**config.mk**
```make
export PLATFORM = asap7
export DESIGN_NAME = bin2bcd_seq
export DESIGN_NICKNAME = d
export VERILOG_FILES = /design/src/rtl/bin2bcd_defs.sv /design/src/rtl/bcd_adj3.sv /design/src/rtl/bin2bcd_seq.sv
export SDC_FILE = /design/constraint.sdc
export NUM_CORES = 1
export LEC_CHECK = 0
export BUFFER_PORTS_ARGS = -buffer_cell BUFx2_ASAP7_75t_R
export CORE_ASPECT_RATIO = 0.8
export CORE_MARGIN = 1.2
export CORE_UTILIZATION = 35
export CORNER = TC
export DETAILED_ROUTE_END_ITERATION = 6
export PLACE_DENSITY_LB_ADDON = 0.3
export RECOVER_POWER = 25
export SYNTH_ARGS = -nofsm -noshare
export SYNTH_HDL_FRONTEND = slang
export SYNTH_SLANG_ARGS = --single-unit
```
**constraint.sdc**
```tcl
# times in ps, capacitances in fF
create_clock -name clk -period 240 [get_ports clk]
set_clock_uncertainty 5 [all_clocks]
set_input_delay 12 -clock clk [delete_from_list [all_inputs] [get_ports clk]]
set_output_delay 12 -clock clk [all_outputs]
set_load 2 [all_outputs]
```
**src/rtl/bin2bcd_defs.sv**
```systemverilog
// Shared definitions for the sequential binary-to-BCD converter:
// FSM state encoding and default geometry.
package bin2bcd_defs;

    localparam int W_DEF  = 16;
    localparam int ND_DEF = 5;

    // Digits shown on the 4-digit display; anything above is overflow.
    localparam int DISP_DIGITS = 4;

    typedef enum logic [1:0] {
        IDLE = 2'b00,
        OP   = 2'b01,
        DONE = 2'b10
    } state_t;

endpackage

```
**src/rtl/bcd_adj3.sv**
```systemverilog
// Double-dabble digit correction: a BCD digit above 4 gets 3 added
// before the shift, so the doubled digit carries correctly into the next one.
module bcd_adj3 (
    input  logic [3:0] digit,
    output logic [3:0] adjusted
);

    assign adjusted = (digit > 4'd4) ? digit + 4'd3 : digit;

endmodule

```
**src/rtl/bin2bcd_seq.sv**
```systemverilog
// Sequential shift-and-add-3 converter: one bit per cycle for W cycles, then a
// single-cycle publish of the digits, which stay stable for the display mux.
module bin2bcd_seq
    import bin2bcd_defs::*;
#(
    parameter int W  = W_DEF,
    parameter int ND = ND_DEF
) (
    input  logic            clk,
    input  logic            reset,
    input  logic            start,
    input  logic [W-1:0]    bin,
    output logic            ready,
    output logic            done_tick,
    output logic [4*ND-1:0] bcd,
    output logic            ovf4
);

    localparam int CW = $clog2(W + 1);
    localparam int BW = 4 * ND;

    state_t          state_q, state_d;
    logic [W-1:0]    sh_q, sh_d;
    logic [BW-1:0]   work_q, work_d, work_adj;
    logic [CW-1:0]   n_q, n_d;
    logic [BW-1:0]   bcd_q, bcd_d;
    logic            ovf4_q, ovf4_d;
    logic            done_q, done_d;
    logic            hi_nz;

    for (genvar g = 0; g < ND; g++) begin : g_adj
        bcd_adj3 u_adj (
            .digit    (work_q[4*g +: 4]),
            .adjusted (work_adj[4*g +: 4])
        );
    end

    // Any digit beyond the displayed four being nonzero means the display overflows.
    always_comb begin
        hi_nz = 1'b0;
        for (int i = 4 * DISP_DIGITS; i < BW; i++) begin
            hi_nz = hi_nz | work_q[i];
        end
    end

    always_comb begin
        // NOTE: every variable gets its hold value first, so no path through the case infers a latch.
        state_d = state_q;
        sh_d    = sh_q;
        work_d  = work_q;
        n_d     = n_q;
        bcd_d   = bcd_q;
        ovf4_d  = ovf4_q;
        done_d  = 1'b0;

        unique case (state_q)
            IDLE: begin
                if (start) begin
                    sh_d    = bin;
                    work_d  = '0;
                    n_d     = CW'(W);
                    state_d = OP;
                end
            end
            OP: begin
                work_d = {work_adj[BW-2:0], sh_q[W-1]};
                sh_d   = {sh_q[W-2:0], 1'b0};
                n_d    = n_q - 1'b1;
                if (n_q == CW'(1)) begin
                    state_d = DONE;
                end
            end
            DONE: begin
                bcd_d   = work_q;
                ovf4_d  = hi_nz;
                done_d  = 1'b1;
                state_d = IDLE;
            end
            default: state_d = IDLE;
        endcase
    end

    // NOTE: non-blocking assignments make every register sample the pre-edge values of the others.
    always_ff @(posedge clk) begin
        if (reset) begin
            state_q <= IDLE;
        end else begin
            state_q <= state_d;
        end
    end

    // NOTE: the shift and counter registers are cleared too, so a reset mid-conversion leaves no residue.
    always_ff @(posedge clk) begin
        if (reset) begin
            sh_q   <= '0;
            work_q <= '0;
            n_q    <= '0;
            bcd_q  <= '0;
            ovf4_q <= 1'b0;
            done_q <= 1'b0;
        end else begin
            sh_q   <= sh_d;
            work_q <= work_d;
            n_q    <= n_d;
            bcd_q  <= bcd_d;
            ovf4_q <= ovf4_d;
            done_q <= done_d;
        end
    end

    assign ready     = (state_q == IDLE);
    assign done_tick = done_q;
    assign bcd       = bcd_q;
    assign ovf4      = ovf4_q;

endmodule

```
==> impl_results.md, run 1 <==
- All-layer global routing usage: 5.89%
- Final Worst Setup Slack: 7.51 ps
- Number of setup violations in the final report: 0
- Reg-to-reg startpoint: state_q[0]$_SDFFE_PP0P_
- Wire length of the first global-routing pass: 1430 microns
- Endpoint class of the critical path: register
- Number of levels in the clock H-tree: 3
- Die Width: 14.9 microns
- Worst relative slew slack: 69.3%
- Status: finished clean
- Post-synthesis instance total: 338
- Min-delay src: bin[7]
- Post-synth cell types: 31
- Kind of start point of the critical path: register
- Pins Over Slew Limit: 0
- DRC violation count after routing: 0
- Final-layout fill cell count: 621
- Highest Clock Rate: 4300 MHz
- Number of clock buffers inserted by TritonCTS: 9
- Fraction of layout cells with a size suffix above 1: 41.7%
- Placement-stage cell area: 48.3 sq um
- M4 Wirelength: 67 microns
- Post-Place Setup Slack: 13.8 ps
- Clock-pin transition on the worst setup and hold timing paths: 21 ps
- RePlAce Congestion: 0.558
- Synthesized Nets: 357
- Net count, final: 442
- Number of vias per cell after detailed routing: 6.65
- DR pass1 iterations: 3
- Post-route standard cell area excluding fillers: 53.4 sq um
- Longest Clk Path Bufs: 2
- Hold WC Path Type: input pin to register
- Arr. time, crit path: 274 ps
- Final critical path time including I/O delays and setup: 232 ps
- Synthesized area: 43.8 sq um
- Number of global-route vias before repair: 3,179
- Final hold violations: 0
- Post-synthesis register bit count: 65
- Register area share after synthesis: 43.3%
- Insertion delay to the later sink of the worst-skew pair: 62 ps
- Worst endpoint required time: 282 ps
- Total power density per cell area: 13,200 mW/mm^2
- Count of warnings emitted by yosys: 1
- Final Cycle Share: 96.9%
- DR WL M3: 406 microns
- Static leakage: 50.7 nW
- Core area: 121 sq um
- Post-detailed-route count of antenna-violating nets: 0
- Worst R2R End: sh_q[3]$_SDFFE_PP0P_
- I/O pins: 42
- Number of placement rows: 36
- Post-Syn Area per Cell: 0.129 sq um
- Starting DRT DRC Count: 75
- Final HPWL from detailed placement: 574 microns
- Input/output buffers: 41
- Peak VDD IR: 4.62 mV
- Capture point of the critical path: sh_q[3]$_SDFFE_PP0P_
- Overall overflow remaining after global route: 0
- Aggregate routed wire length: 876 microns
- Critical path class: register to register
- Reg2Reg Depth: 6
- P&R area growth vs syn: 22.1%
- Total power: 0.704 mW
- CTS Root Buffer Type: BUFx4_ASAP7_75t_R
- Slew at the pin closest to its max-slew limit: 98.2 ps
- Total Die Area: 185 sq um
- WL per Instance: 1.76 microns
- Die span in y: 12.4 microns
- Launching instance or port of the critical path: state_q[0]$_SDFFE_PP0P_
- Vias after detailed routing: 3,318
- FF-to-FF setup slack: 8 ps
- M2 wire length: 371 microns
- Largest net degree at the start of global routing: 41
- CTS tree: done
- Max FO, Critical Path: 14
- Diode insertion count for antenna repair: 0
- Starting density of the core: 36.2%
- Max-cap viol count: 0
- Total clock sinks: 65
## cells in the mapped netlist, drive strengths merged
cell type	n	area, sq um
OR4	2	0.204
DFFHQN	65	19.0
OAI22	18	2.62
AOI211	1	0.175
NAND2	12	1.17
INV	72	3.24
AND3	4	0.365
AO21	28	2.45
AND4	1	0.102
XNOR2	4	0.642
AOI21	2	0.233
AND5	1	0.117
OAI21	3	0.350
NOR2	2	0.175
AO221	1	0.146
OR3	19	1.66
OA211	27	3.15
AO22	5	0.656
AO32	25	2.99
AND2	6	0.525
OA22	1	0.146
OA21	16	1.63
BUF	23	2.06
## metal layers
| layer | vias to the layer above | GRT usage [%] | share of wire (%) |
|---|---|---|---|
| M7 | - | 0 | 0 |
| M1 | 1354 | - | - |
| M5 | 0 | 2.06 | 3.5 |
| M6 | 0 | 0 | 0 |
| M3 | 139 | 11.2 | 46 |
| M4 | 35 | 2.37 | 7.6 |
| M2 | 1790 | 13.1 | 42 |
## area by class of cell
cell class / instances / area [sq um] / area share [%]
clock buffers: 15 / 1.92 / 3.60
flip-flops and latches: 65 / 19.0 / 35.5
multi-input cells: 178 / 19.5 / 36.5
repair buffers: 97 / 7.68 / 14.4
inverters: 72 / 3.24 / 6.06
well taps: 72 / 2.10 / 3.93
## worst max-delay path, stage by stage (launching register included)
cell and delay [ps]:
DFFHQNx1_ASAP7_75t_R 66, INVx2_ASAP7_75t_R 21, OAI21x1_ASAP7_75t_R 22, BUFx4f_ASAP7_75t_R 30, NAND2x2_ASAP7_75t_R 18, BUFx6f_ASAP7_75t_R 31, OAI22x1_ASAP7_75t_R 17
## kinds of logic after synthesis
| kind of cell | after synthesis | share of synthesized area, % |
|---|---|---|
| xor gates and xnor gates | 4 | 1.47 |
| buffers and inverters | 95 | 12.1 |
| AOI/OAI and AO/OA | 127 | 33.3 |
| and+or+nand+nor | 47 | 9.86 |
| DFF | 65 | 43.3 |
## flip-flops by register name (all words and copies together), names as in the netlist
signal,cells
bcd,20
done_tick,1
n_q,5
ovf4,1
sh_q,16
state_q,2
work_q,20
## timing repair
| action | in CTS | in global routing |
|---|---|---|
| setup buffers | 0 | 3 |
| endpoints found under the setup margin | 0 | 2 |
| hold buffers | 37 | 0 |
| gates resized for setup | 0 | 3 |
| hold endpoints to repair | 20 | 0 |
## where the power goes
group / switching (mW) / leakage, nW / internal (mW)
Clock: 0.110 / 2.51 / 0.148
Combinational: 0.0502 / 33.8 / 0.0494
Sequential: 0.00925 / 14.4 / 0.337
## per-stage QoR
stage | hold slack (ps) | TNS, ps | util, % | instances
finish | 14.0 | 0 | 44.3 | 499
detailed placement | 36.3 | 0 | 40.0 | 443
global route | 12.0 | -0.314 | 44.3 | 499
CTS | 11.8 | 0 | 43.9 | 495
global placement | 36.5 | 0 | 40.0 | 443
floorplan | 19.6 | 0 | - | 338
## worst min-delay path by stage
stage                                end  slack (ps)  depth (start not counted)
detailed placement   n_q[1]$_SDFFE_PP0P_          36                          2
CTS                 sh_q[5]$_SDFFE_PP0P_          12                          6
finish              sh_q[7]$_SDFFE_PP0P_          14                          6
global route         n_q[3]$_SDFFE_PP0P_          12                          5
floorplan            n_q[1]$_SDFFE_PP0P_          20                          2
global placement     n_q[1]$_SDFFE_PP0P_          36                          2
## cell usage in the layout (no fill, tap or decap), types with 3 or more instances in the layout
cell type             count
AND2x2_ASAP7_75t_R        6
AND3x1_ASAP7_75t_R        3
AO21x1_ASAP7_75t_R       28
AO22x1_ASAP7_75t_R        5
AO32x1_ASAP7_75t_R       20
AO32x2_ASAP7_75t_R        5
BUFx10_ASAP7_75t_R        5
BUFx2_ASAP7_75t_R        79
BUFx3_ASAP7_75t_R        13
BUFx4_ASAP7_75t_R        10
BUFx6f_ASAP7_75t_R        3
DFFHQNx1_ASAP7_75t_R     64
INVx1_ASAP7_75t_R        69
NAND2x1_ASAP7_75t_R      10
OA211x2_ASAP7_75t_R      27
OA21x2_ASAP7_75t_R       16
OAI21x1_ASAP7_75t_R       3
OAI22x1_ASAP7_75t_R      18
OR3x1_ASAP7_75t_R        19
XNOR2x2_ASAP7_75t_R       4
(Power assumes the default switching activity.)
==> run 2: changes to the inputs <==
--- a/config.mk
+++ b/config.mk
@@ -6,6 +6,8 @@
 export NUM_CORES = 1
 export LEC_CHECK = 0
 export BUFFER_PORTS_ARGS = -buffer_cell BUFx2_ASAP7_75t_R
+export CELL_PAD_IN_SITES_DETAIL_PLACEMENT = 1
+export CELL_PAD_IN_SITES_GLOBAL_PLACEMENT = 1
 export CORE_ASPECT_RATIO = 0.8
 export CORE_MARGIN = 1.2
 export CORE_UTILIZATION = 35
@@ -15,4 +17,6 @@
 export RECOVER_POWER = 25
 export SYNTH_ARGS = -nofsm -noshare
 export SYNTH_HDL_FRONTEND = slang
+export SYNTH_HIERARCHICAL = 1
+export SYNTH_MINIMUM_KEEP_SIZE = 0
 export SYNTH_SLANG_ARGS = --single-unit
==> run 2 against run 1 <==
Register-to-register slack improved by 11 ps. Flip-flop and latch count did not move. Critical path depth fell by 3.
==> impl_results.md, run 2 <==
- Final core occ: 41.4% (-2.8 points)
- Combinational group share of total power: 12.4% (-1.7 points)
- Net count, final: 424 (-4.1%)
- I/O pins: 42 (unchanged)
- Overall overflow remaining after global route: 0 (unchanged)
- Insertion delay to the later sink of the worst-skew pair: 63 ps (about the same)
- Total power density per cell area: 12,500 mW/mm^2 (-5.5%)
- Number of setup violations in the final report: 0 (unchanged)
- Die span in y: 12.7 microns (+2.1%)
- Post-Place Setup Slack: 18.0 ps (+4.13 ps)
- Post-synthesis instance total: 357 (+5.6%)
- Critical path class: register to output pin
- Aggregate routed wire length: 922 microns (+5.3%)
- Instance count along the most critical hold path: 5 (-1)
- Diode insertion count for antenna repair: 0 (unchanged)
- Static leakage: 49.2 nW (-2.9%)
- Post-Syn Area per Cell: 0.129 sq um (-0.24%)
- Count of warnings emitted by yosys: 37 (+36)
- Status: finished clean
- P&R area growth vs syn: 14.5%
- Longest Clk Path Bufs: 2 (unchanged)
- M2 wire length: 406 microns (+9.4%)
- Final hold violations: 0 (unchanged)
- DR pass1 iterations: 4 (+1)
- Vias after detailed routing: 3,291 (-0.81%)
- All-layer global routing usage: 6.11% (+0.22 points)
- Worst endpoint required time: 223 ps (-59 ps)
- Pins Over Slew Limit: 0 (unchanged)
- Number of global-route vias before repair: 3,250 (+2.2%)
- Reg-to-reg startpoint: state_q[0]$_SDFFE_PP0P_
- Commonest cells after routing, fill and taps aside: 72 x INVx1_ASAP7_75t_R, 65 x DFFHQNx1_ASAP7_75t_R, 46 x BUFx2_ASAP7_75t_R
- Total power: 0.657 mW (-6.7%)
- DR WL M3: 433 microns (+6.7%)
- Fraction of layout cells with a size suffix above 1: 34.7% (-7.0 points)
- Starting density of the core: 36.2% (about the same)
- Cell Int Power: 0.490 mW (-8.3%)
- Largest net degree at the start of global routing: 29 (-29%)
- Kind of start point of the critical path: register
- Number of vias per cell after detailed routing: 6.81 (+2.5%)
- Launching instance or port of the critical path: state_q[0]$_SDFFE_PP0P_
- Post-detailed-route count of antenna-violating nets: 0 (unchanged)
- Reg2Reg Depth: 5 (-1)
- Arr. time, crit path: 206 ps (-68 ps)
- Core area: 127 sq um (+5.5%)
- Minimum hold slack: 3.94 ps (-10.1 ps)
- Worst R2R End: sh_q[0]$_SDFFE_PP0P_
- M4 Wirelength: 56 microns (-16%)
- Max FO, Critical Path: 21 (+7)
- CTS Root Buffer Type: BUFx4_ASAP7_75t_R
- Wire length of the first global-routing pass: 1530 microns (+7.3%)
- Worst relative slew slack: 74.0% (+4.7 points)
- Number of levels in the clock H-tree: 3 (unchanged)
- Synthesized area: 46.1 sq um (+5.4%)
- Max-cap viol count: 0 (unchanged)
- Final HPWL from detailed placement: 637 microns (+11%)
- Power share of the sequential group: 52.5% (+3.4 points)
- Clock-pin transition on the worst setup and hold timing paths: 21 ps (about the same)
- Final Cycle Share: 93.0% (-3.9 points)
- Peak VDD IR: 3.00 mV (-35%)
- Total Die Area: 193 sq um (+4.4%)
- WL per Instance: 1.91 microns (+8.7%)
- Die Width: 15.2 microns (+2.2%)
- Fin Setup TNS: 0 ps (unchanged)
- Final Worst Setup Slack: 16.8 ps (+9.26 ps)
- Most common cell after layout, fill and taps aside: INVx1_ASAP7_75t_R
- Synthesized Nets: 376 (+5.3%)
- Final critical path time including I/O delays and setup: 223 ps (-9.26 ps)
- Number of placement rows: 37 (+2.8%)
- DRC violation count after routing: 0 (unchanged)
- Number of clock buffers inserted by TritonCTS: 9 (unchanged)
- Endpoint class of the critical path: output pin
- Starting DRT DRC Count: 124 (+65%)
- Highest Clock Rate: 4480 MHz (+4.1%)
- Switching part of the total: 25.4% (+1.3 points)
- Slew at the pin closest to its max-slew limit: 83.3 ps (-14.9 ps)
- Net switching power: 0.167 mW (-1.5%)
- Input/output buffers: 41 (unchanged)
- FF-to-FF setup slack: 18 ps (+11 ps)
- CTS tree: done
- RePlAce Congestion: 0.508 (-9.0%)
- Capture point of the critical path: ready
- Total clock sinks: 65 (unchanged)
- CTS resizes: 0 (unchanged)
- Hold WC Path Type: input pin to register
- Setup repair after global routing missed its margin: no
- Fraction of power consumed by the clock network: 35.1% (-1.6 points)
-- run 2: cell count changes in the layout (fill, tap and decap cells not counted), moves of 6 or more --
cell	before	now
AND3x1_ASAP7_75t_R	3	17
AOI221x1_ASAP7_75t_R	0	14
BUFx2_ASAP7_75t_R	79	46
NAND2x1_ASAP7_75t_R	10	4
NOR2x1_ASAP7_75t_R	2	9
OA21x2_ASAP7_75t_R	16	5
OAI22x1_ASAP7_75t_R	18	2
OR3x1_ASAP7_75t_R	19	12
-- run 2: worst max-delay path, stage by stage (launching register included) --
cell and delay [ps]:
DFFHQNx1_ASAP7_75t_R 63, BUFx6f_ASAP7_75t_R 32, AND2x2_ASAP7_75t_R 27, BUFx2_ASAP7_75t_R 21
-- run 2: repair_timing --
action | CTS | global route
hold buffers | 5 | 0
endpoints found under the hold margin | 11 | 0
setup buffers | 0 | 0
-- run 2: area by class of cell --
type,instances,area (sq um)
fill,800,74.5
clock inverter,1,0.0729
timing repair buffer,63,5.07
tap,74,2.16
multi-input combinational,188,21.4
sequential,65,19.0
clock buffer,14,1.59
inverter,78,3.50
-- run 2: per-stage QoR --
stage | instances | instance area, sq um
2_1_floorplan | 357 | 46.1
3_3_place_gp | 463 | 50.7
3_5_place_dp | 463 | 50.7
4_1_cts | 483 | 52.8
5_1_grt | 483 | 52.8
6_report | 483 | 52.8
-- run 2: worst min path at each step --
| stage | to | slack [ps] | from |
|---|---|---|---|
| final | sh_q[8]$_SDFFE_PP0P_ | 4 | bin[8] |
| after floorplan | n_q[1]$_SDFFE_PP0P_ | 33 | reset |
| after detailed placement | sh_q[0]$_SDFFE_PP0P_ | 52 | bin[0] |
| after CTS | sh_q[8]$_SDFFE_PP0P_ | 2 | bin[8] |
| after global routing | sh_q[13]$_SDFFE_PP0P_ | 2 | bin[13] |
| after global placement | sh_q[0]$_SDFFE_PP0P_ | 52 | bin[0] |
-- run 2: power by group through the flow --
stage | logic (mW) | registers [mW] | clock network (mW)
final | 0.0815 | 0.345 | 0.230
after global routing | 0.0864 | 0.346 | 0.245
after CTS | 0.0823 | 0.345 | 0.234
after detailed placement | 0.0806 | 0.358 | 0
after global placement | 0.0801 | 0.358 | 0
after floorplan | 0.0681 | 0.357 | 0
-- run 2: per-layer routing --
metal | track usage [%] | part of all wire (%) | up-vias
M7 | 0 | 0 | -
M6 | 0 | 0 | 0
M5 | 1.99 | 2.8 | 0
M4 | 2.49 | 6.1 | 30
M3 | 11.5 | 47 | 108
M2 | 13.9 | 44 | 1814
M1 | - | - | 1339
==> run 3: changes to the inputs <==
--- a/config.mk
+++ b/config.mk
@@ -8,7 +8,6 @@
 export BUFFER_PORTS_ARGS = -buffer_cell BUFx2_ASAP7_75t_R
 export CELL_PAD_IN_SITES_DETAIL_PLACEMENT = 1
 export CELL_PAD_IN_SITES_GLOBAL_PLACEMENT = 1
-export CORE_ASPECT_RATIO = 0.8
 export CORE_MARGIN = 1.2
 export CORE_UTILIZATION = 35
 export CORNER = TC
==> run 3 against run 2 <==
Global-route usage is 0.32 points lower. Non-clock buffer count shrank 3. Cell area increased by 1.3%. Critical path type unchanged. Largest cell class unchanged.
==> impl_results.md, run 3 (synthesis gave the netlist of run 2 again) <==
- Final Cycle Share: 96.7% (+3.6 points)
- Peak VDD IR: 4.42 mV (+47%)
- Number of global-route vias before repair: 3,265 (+0.46%)
- Post-route standard cell area excluding fillers: 53.4 sq um (+1.3%)
- Fin Setup TNS: 0 ps (unchanged)
- Maximum single-stage delay on the critical path: 68 ps (+5 ps)
- Chain of cells forming the critical path: BUFx10, AND2x2, BUFx2
- Post-detailed-route count of antenna-violating nets: 0 (unchanged)
- Largest net degree at the start of global routing: 45 (+55%)
- DR pass1 iterations: 4 (unchanged)
- Overall overflow remaining after global route: 0 (unchanged)
- Vias after detailed routing: 3,264 (-0.82%)
- Pins Over Slew Limit: 0 (unchanged)
- RePlAce Congestion: 0.532 (+4.8%)
- Total clock sinks: 65 (unchanged)
- Number of levels in the clock H-tree: 3 (unchanged)
- Critical path class: register to output pin
- Core area: 126 sq um (-0.93%)
- CTS tree: done
- Input/output buffers: 41 (unchanged)
- Final hold violations: 0 (unchanged)
- Longest Clk Path Bufs: 2 (unchanged)
- Status: finished clean
- Switching part of the total: 23.3% (-2.2 points)
- Final HPWL from detailed placement: 599 microns (-6.0%)
- Fraction of layout cells with a size suffix above 1: 34.4% (-0.32 points)
- Power share of the sequential group: 46.5% (-6.0 points)
- Static leakage: 49.8 nW (+1.2%)
- Placement-stage cell area: 50.4 sq um (-0.75%)
- Net switching power: 0.173 mW (+3.5%)
- Critical Path Slowest Stage Cell: DFFHQNx1_ASAP7_75t_R
- Arr. time, crit path: 215 ps (+9 ps)
- Fraction of power consumed by the clock network: 42.7% (+7.6 points)
- Max-cap viol count: 0 (unchanged)
- Endpoint class of the critical path: output pin
- Slew at the pin closest to its max-slew limit: 107 ps (+23.3 ps)
- WL per Instance: 1.81 microns (-5.1%)
- Max FO, Critical Path: 16 (-24%)
- Die span in y: 13.9 microns (+9.6%)
- Number of clock buffers inserted by TritonCTS: 9 (unchanged)
- Starting density of the core: 36.6% (+0.34 points)
- Insertion delay to the later sink of the worst-skew pair: 63 ps (about the same)
- Clock-pin transition on the worst setup and hold timing paths: 23 ps (+2 ps)
- DRC violation count after routing: 0 (unchanged)
- Hold WC Path Type: input pin to register
- Combinational group share of total power: 10.8% (-1.6 points)
- Commonest cells after routing, fill and taps aside: 72 x INVx1_ASAP7_75t_R, 65 x DFFHQNx1_ASAP7_75t_R, 47 x BUFx2_ASAP7_75t_R
- Total Die Area: 193 sq um (-0.19%)
- Kind of start point of the critical path: register
- Net count, final: 421 (-0.71%)
- All-layer global routing usage: 5.79% (-0.32 points)
- FF-to-FF setup slack: 10 ps (-8 ps)
- Highest Clock Rate: 4310 MHz (-3.8%)
- CTS Root Buffer Type: BUFx4_ASAP7_75t_R
- Total power density per cell area: 13,900 mW/mm^2 (+12%)
- Cell Int Power: 0.570 mW (+16%)
- Diode insertion count for antenna repair: 0 (unchanged)
- Worst relative slew slack: 66.7% (-7.3 points)
- Aggregate routed wire length: 886 microns (-3.9%)
- Most common cell after layout, fill and taps aside: INVx1_ASAP7_75t_R
- Number of setup violations in the final report: 0 (unchanged)
- Number of placement rows: 41 (+11%)
- I/O pins: 42 (unchanged)
- P&R area growth vs syn: 15.9%
- Number of vias per cell after detailed routing: 6.67 (-2.0%)
- Final critical path time including I/O delays and setup: 232 ps (+8.75 ps)
- Final core occ: 42.4% (+0.92 points)
- Starting DRT DRC Count: 108 (-13%)
- Worst endpoint required time: 223 ps (about the same)
- Die Width: 13.9 microns (-8.9%)
- Wire length of the first global-routing pass: 1470 microns (-4.0%)
run 3: cell types whose count changed in the layout (fill, tap and decap cells not counted):
cell	previous run	this run
BUFx6f_ASAP7_75t_R	4	0
BUFx4f_ASAP7_75t_R	4	1
BUFx10_ASAP7_75t_R	1	3
BUFx24_ASAP7_75t_R	0	2
BUFx2_ASAP7_75t_R	46	47
BUFx3_ASAP7_75t_R	13	12
BUFx4_ASAP7_75t_R	9	10
run 3: worst paths after layout:
kind	startpoint	end	depth (start not counted)
worst max register to register	state_q[0]$_SDFFE_PP0P_	sh_q[0]$_SDFFE_PP0P_	5
worst min-delay path	bin[9]	sh_q[9]$_SDFFE_PP0P_	5
worst min register to register	ovf4$_SDFFE_PP0P_	ovf4$_SDFFE_PP0P_	1
worst max-delay path	state_q[0]$_SDFFE_PP0P_	ready	3
run 3: repair_timing:
| action | 4_1_cts | 5_1_grt |
|---|---|---|
| endpoints found under the hold margin | 21 | 0 |
| cloned | 0 | 1 |
| resized for setup | 0 | 1 |
| setup endpoints to repair | 1 | 1 |
| setup buffers | 1 | 0 |
| hold buffers | 5 | 0 |
run 3: per-layer routing:
metal | vias to the layer above | track usage (%) | wire length [microns] | share of wire [%]
M1 | 1334 | - | - | -
M2 | 1792 | 12.6 | 374 | 42
M3 | 99 | 11.3 | 422 | 48
M4 | 39 | 1.65 | 43 | 4.9
M5 | 0 | 2.82 | 46 | 5.2
M6 | 0 | 0 | 0 | 0
M7 | - | 0 | 0 | 0
run 3: per-stage QoR:
stage | total power [mW] | instances | setup slack [ps] | hold WS [ps]
3_5_place_dp | 0.436 | 466 | 16.5 | 52.2
3_3_place_gp | 0.436 | 466 | 17.8 | 52.6
4_1_cts | 0.745 | 488 | 3.13 | 1.69
6_report | 0.743 | 489 | 8.02 | 3.25
2_1_floorplan | 0.425 | 357 | 40.6 | 33.3
5_1_grt | 0.763 | 489 | -0.545 | 0.736
run 3: cell type report:
class	count	area (sq um)
well taps	82	2.39
repair buffers	60	4.71
multi-input cells	188	21.4
fillers	812	72.7
clock inverters	1	0.0729
inverters	78	3.50
clock buffers	15	2.39
flip-flops and latches	65	19.0
run 3: power groups by stage:
stage | sequential [mW] | combinational, mW | clock, mW
4_1_cts | 0.345 | 0.0798 | 0.320
3_5_place_dp | 0.358 | 0.0780 | 0
6_report | 0.345 | 0.0803 | 0.318
2_1_floorplan | 0.357 | 0.0681 | 0
5_1_grt | 0.346 | 0.0853 | 0.331
3_3_place_gp | 0.358 | 0.0774 | 0
run 3: worst max-delay path: cells and delay by family, from the launching register on:
kind / cells / cell delay (ps)
flip-flops: 1 / 68
AND/OR/NAND/NOR: 1 / 24
buffers and inverters: 2 / 59
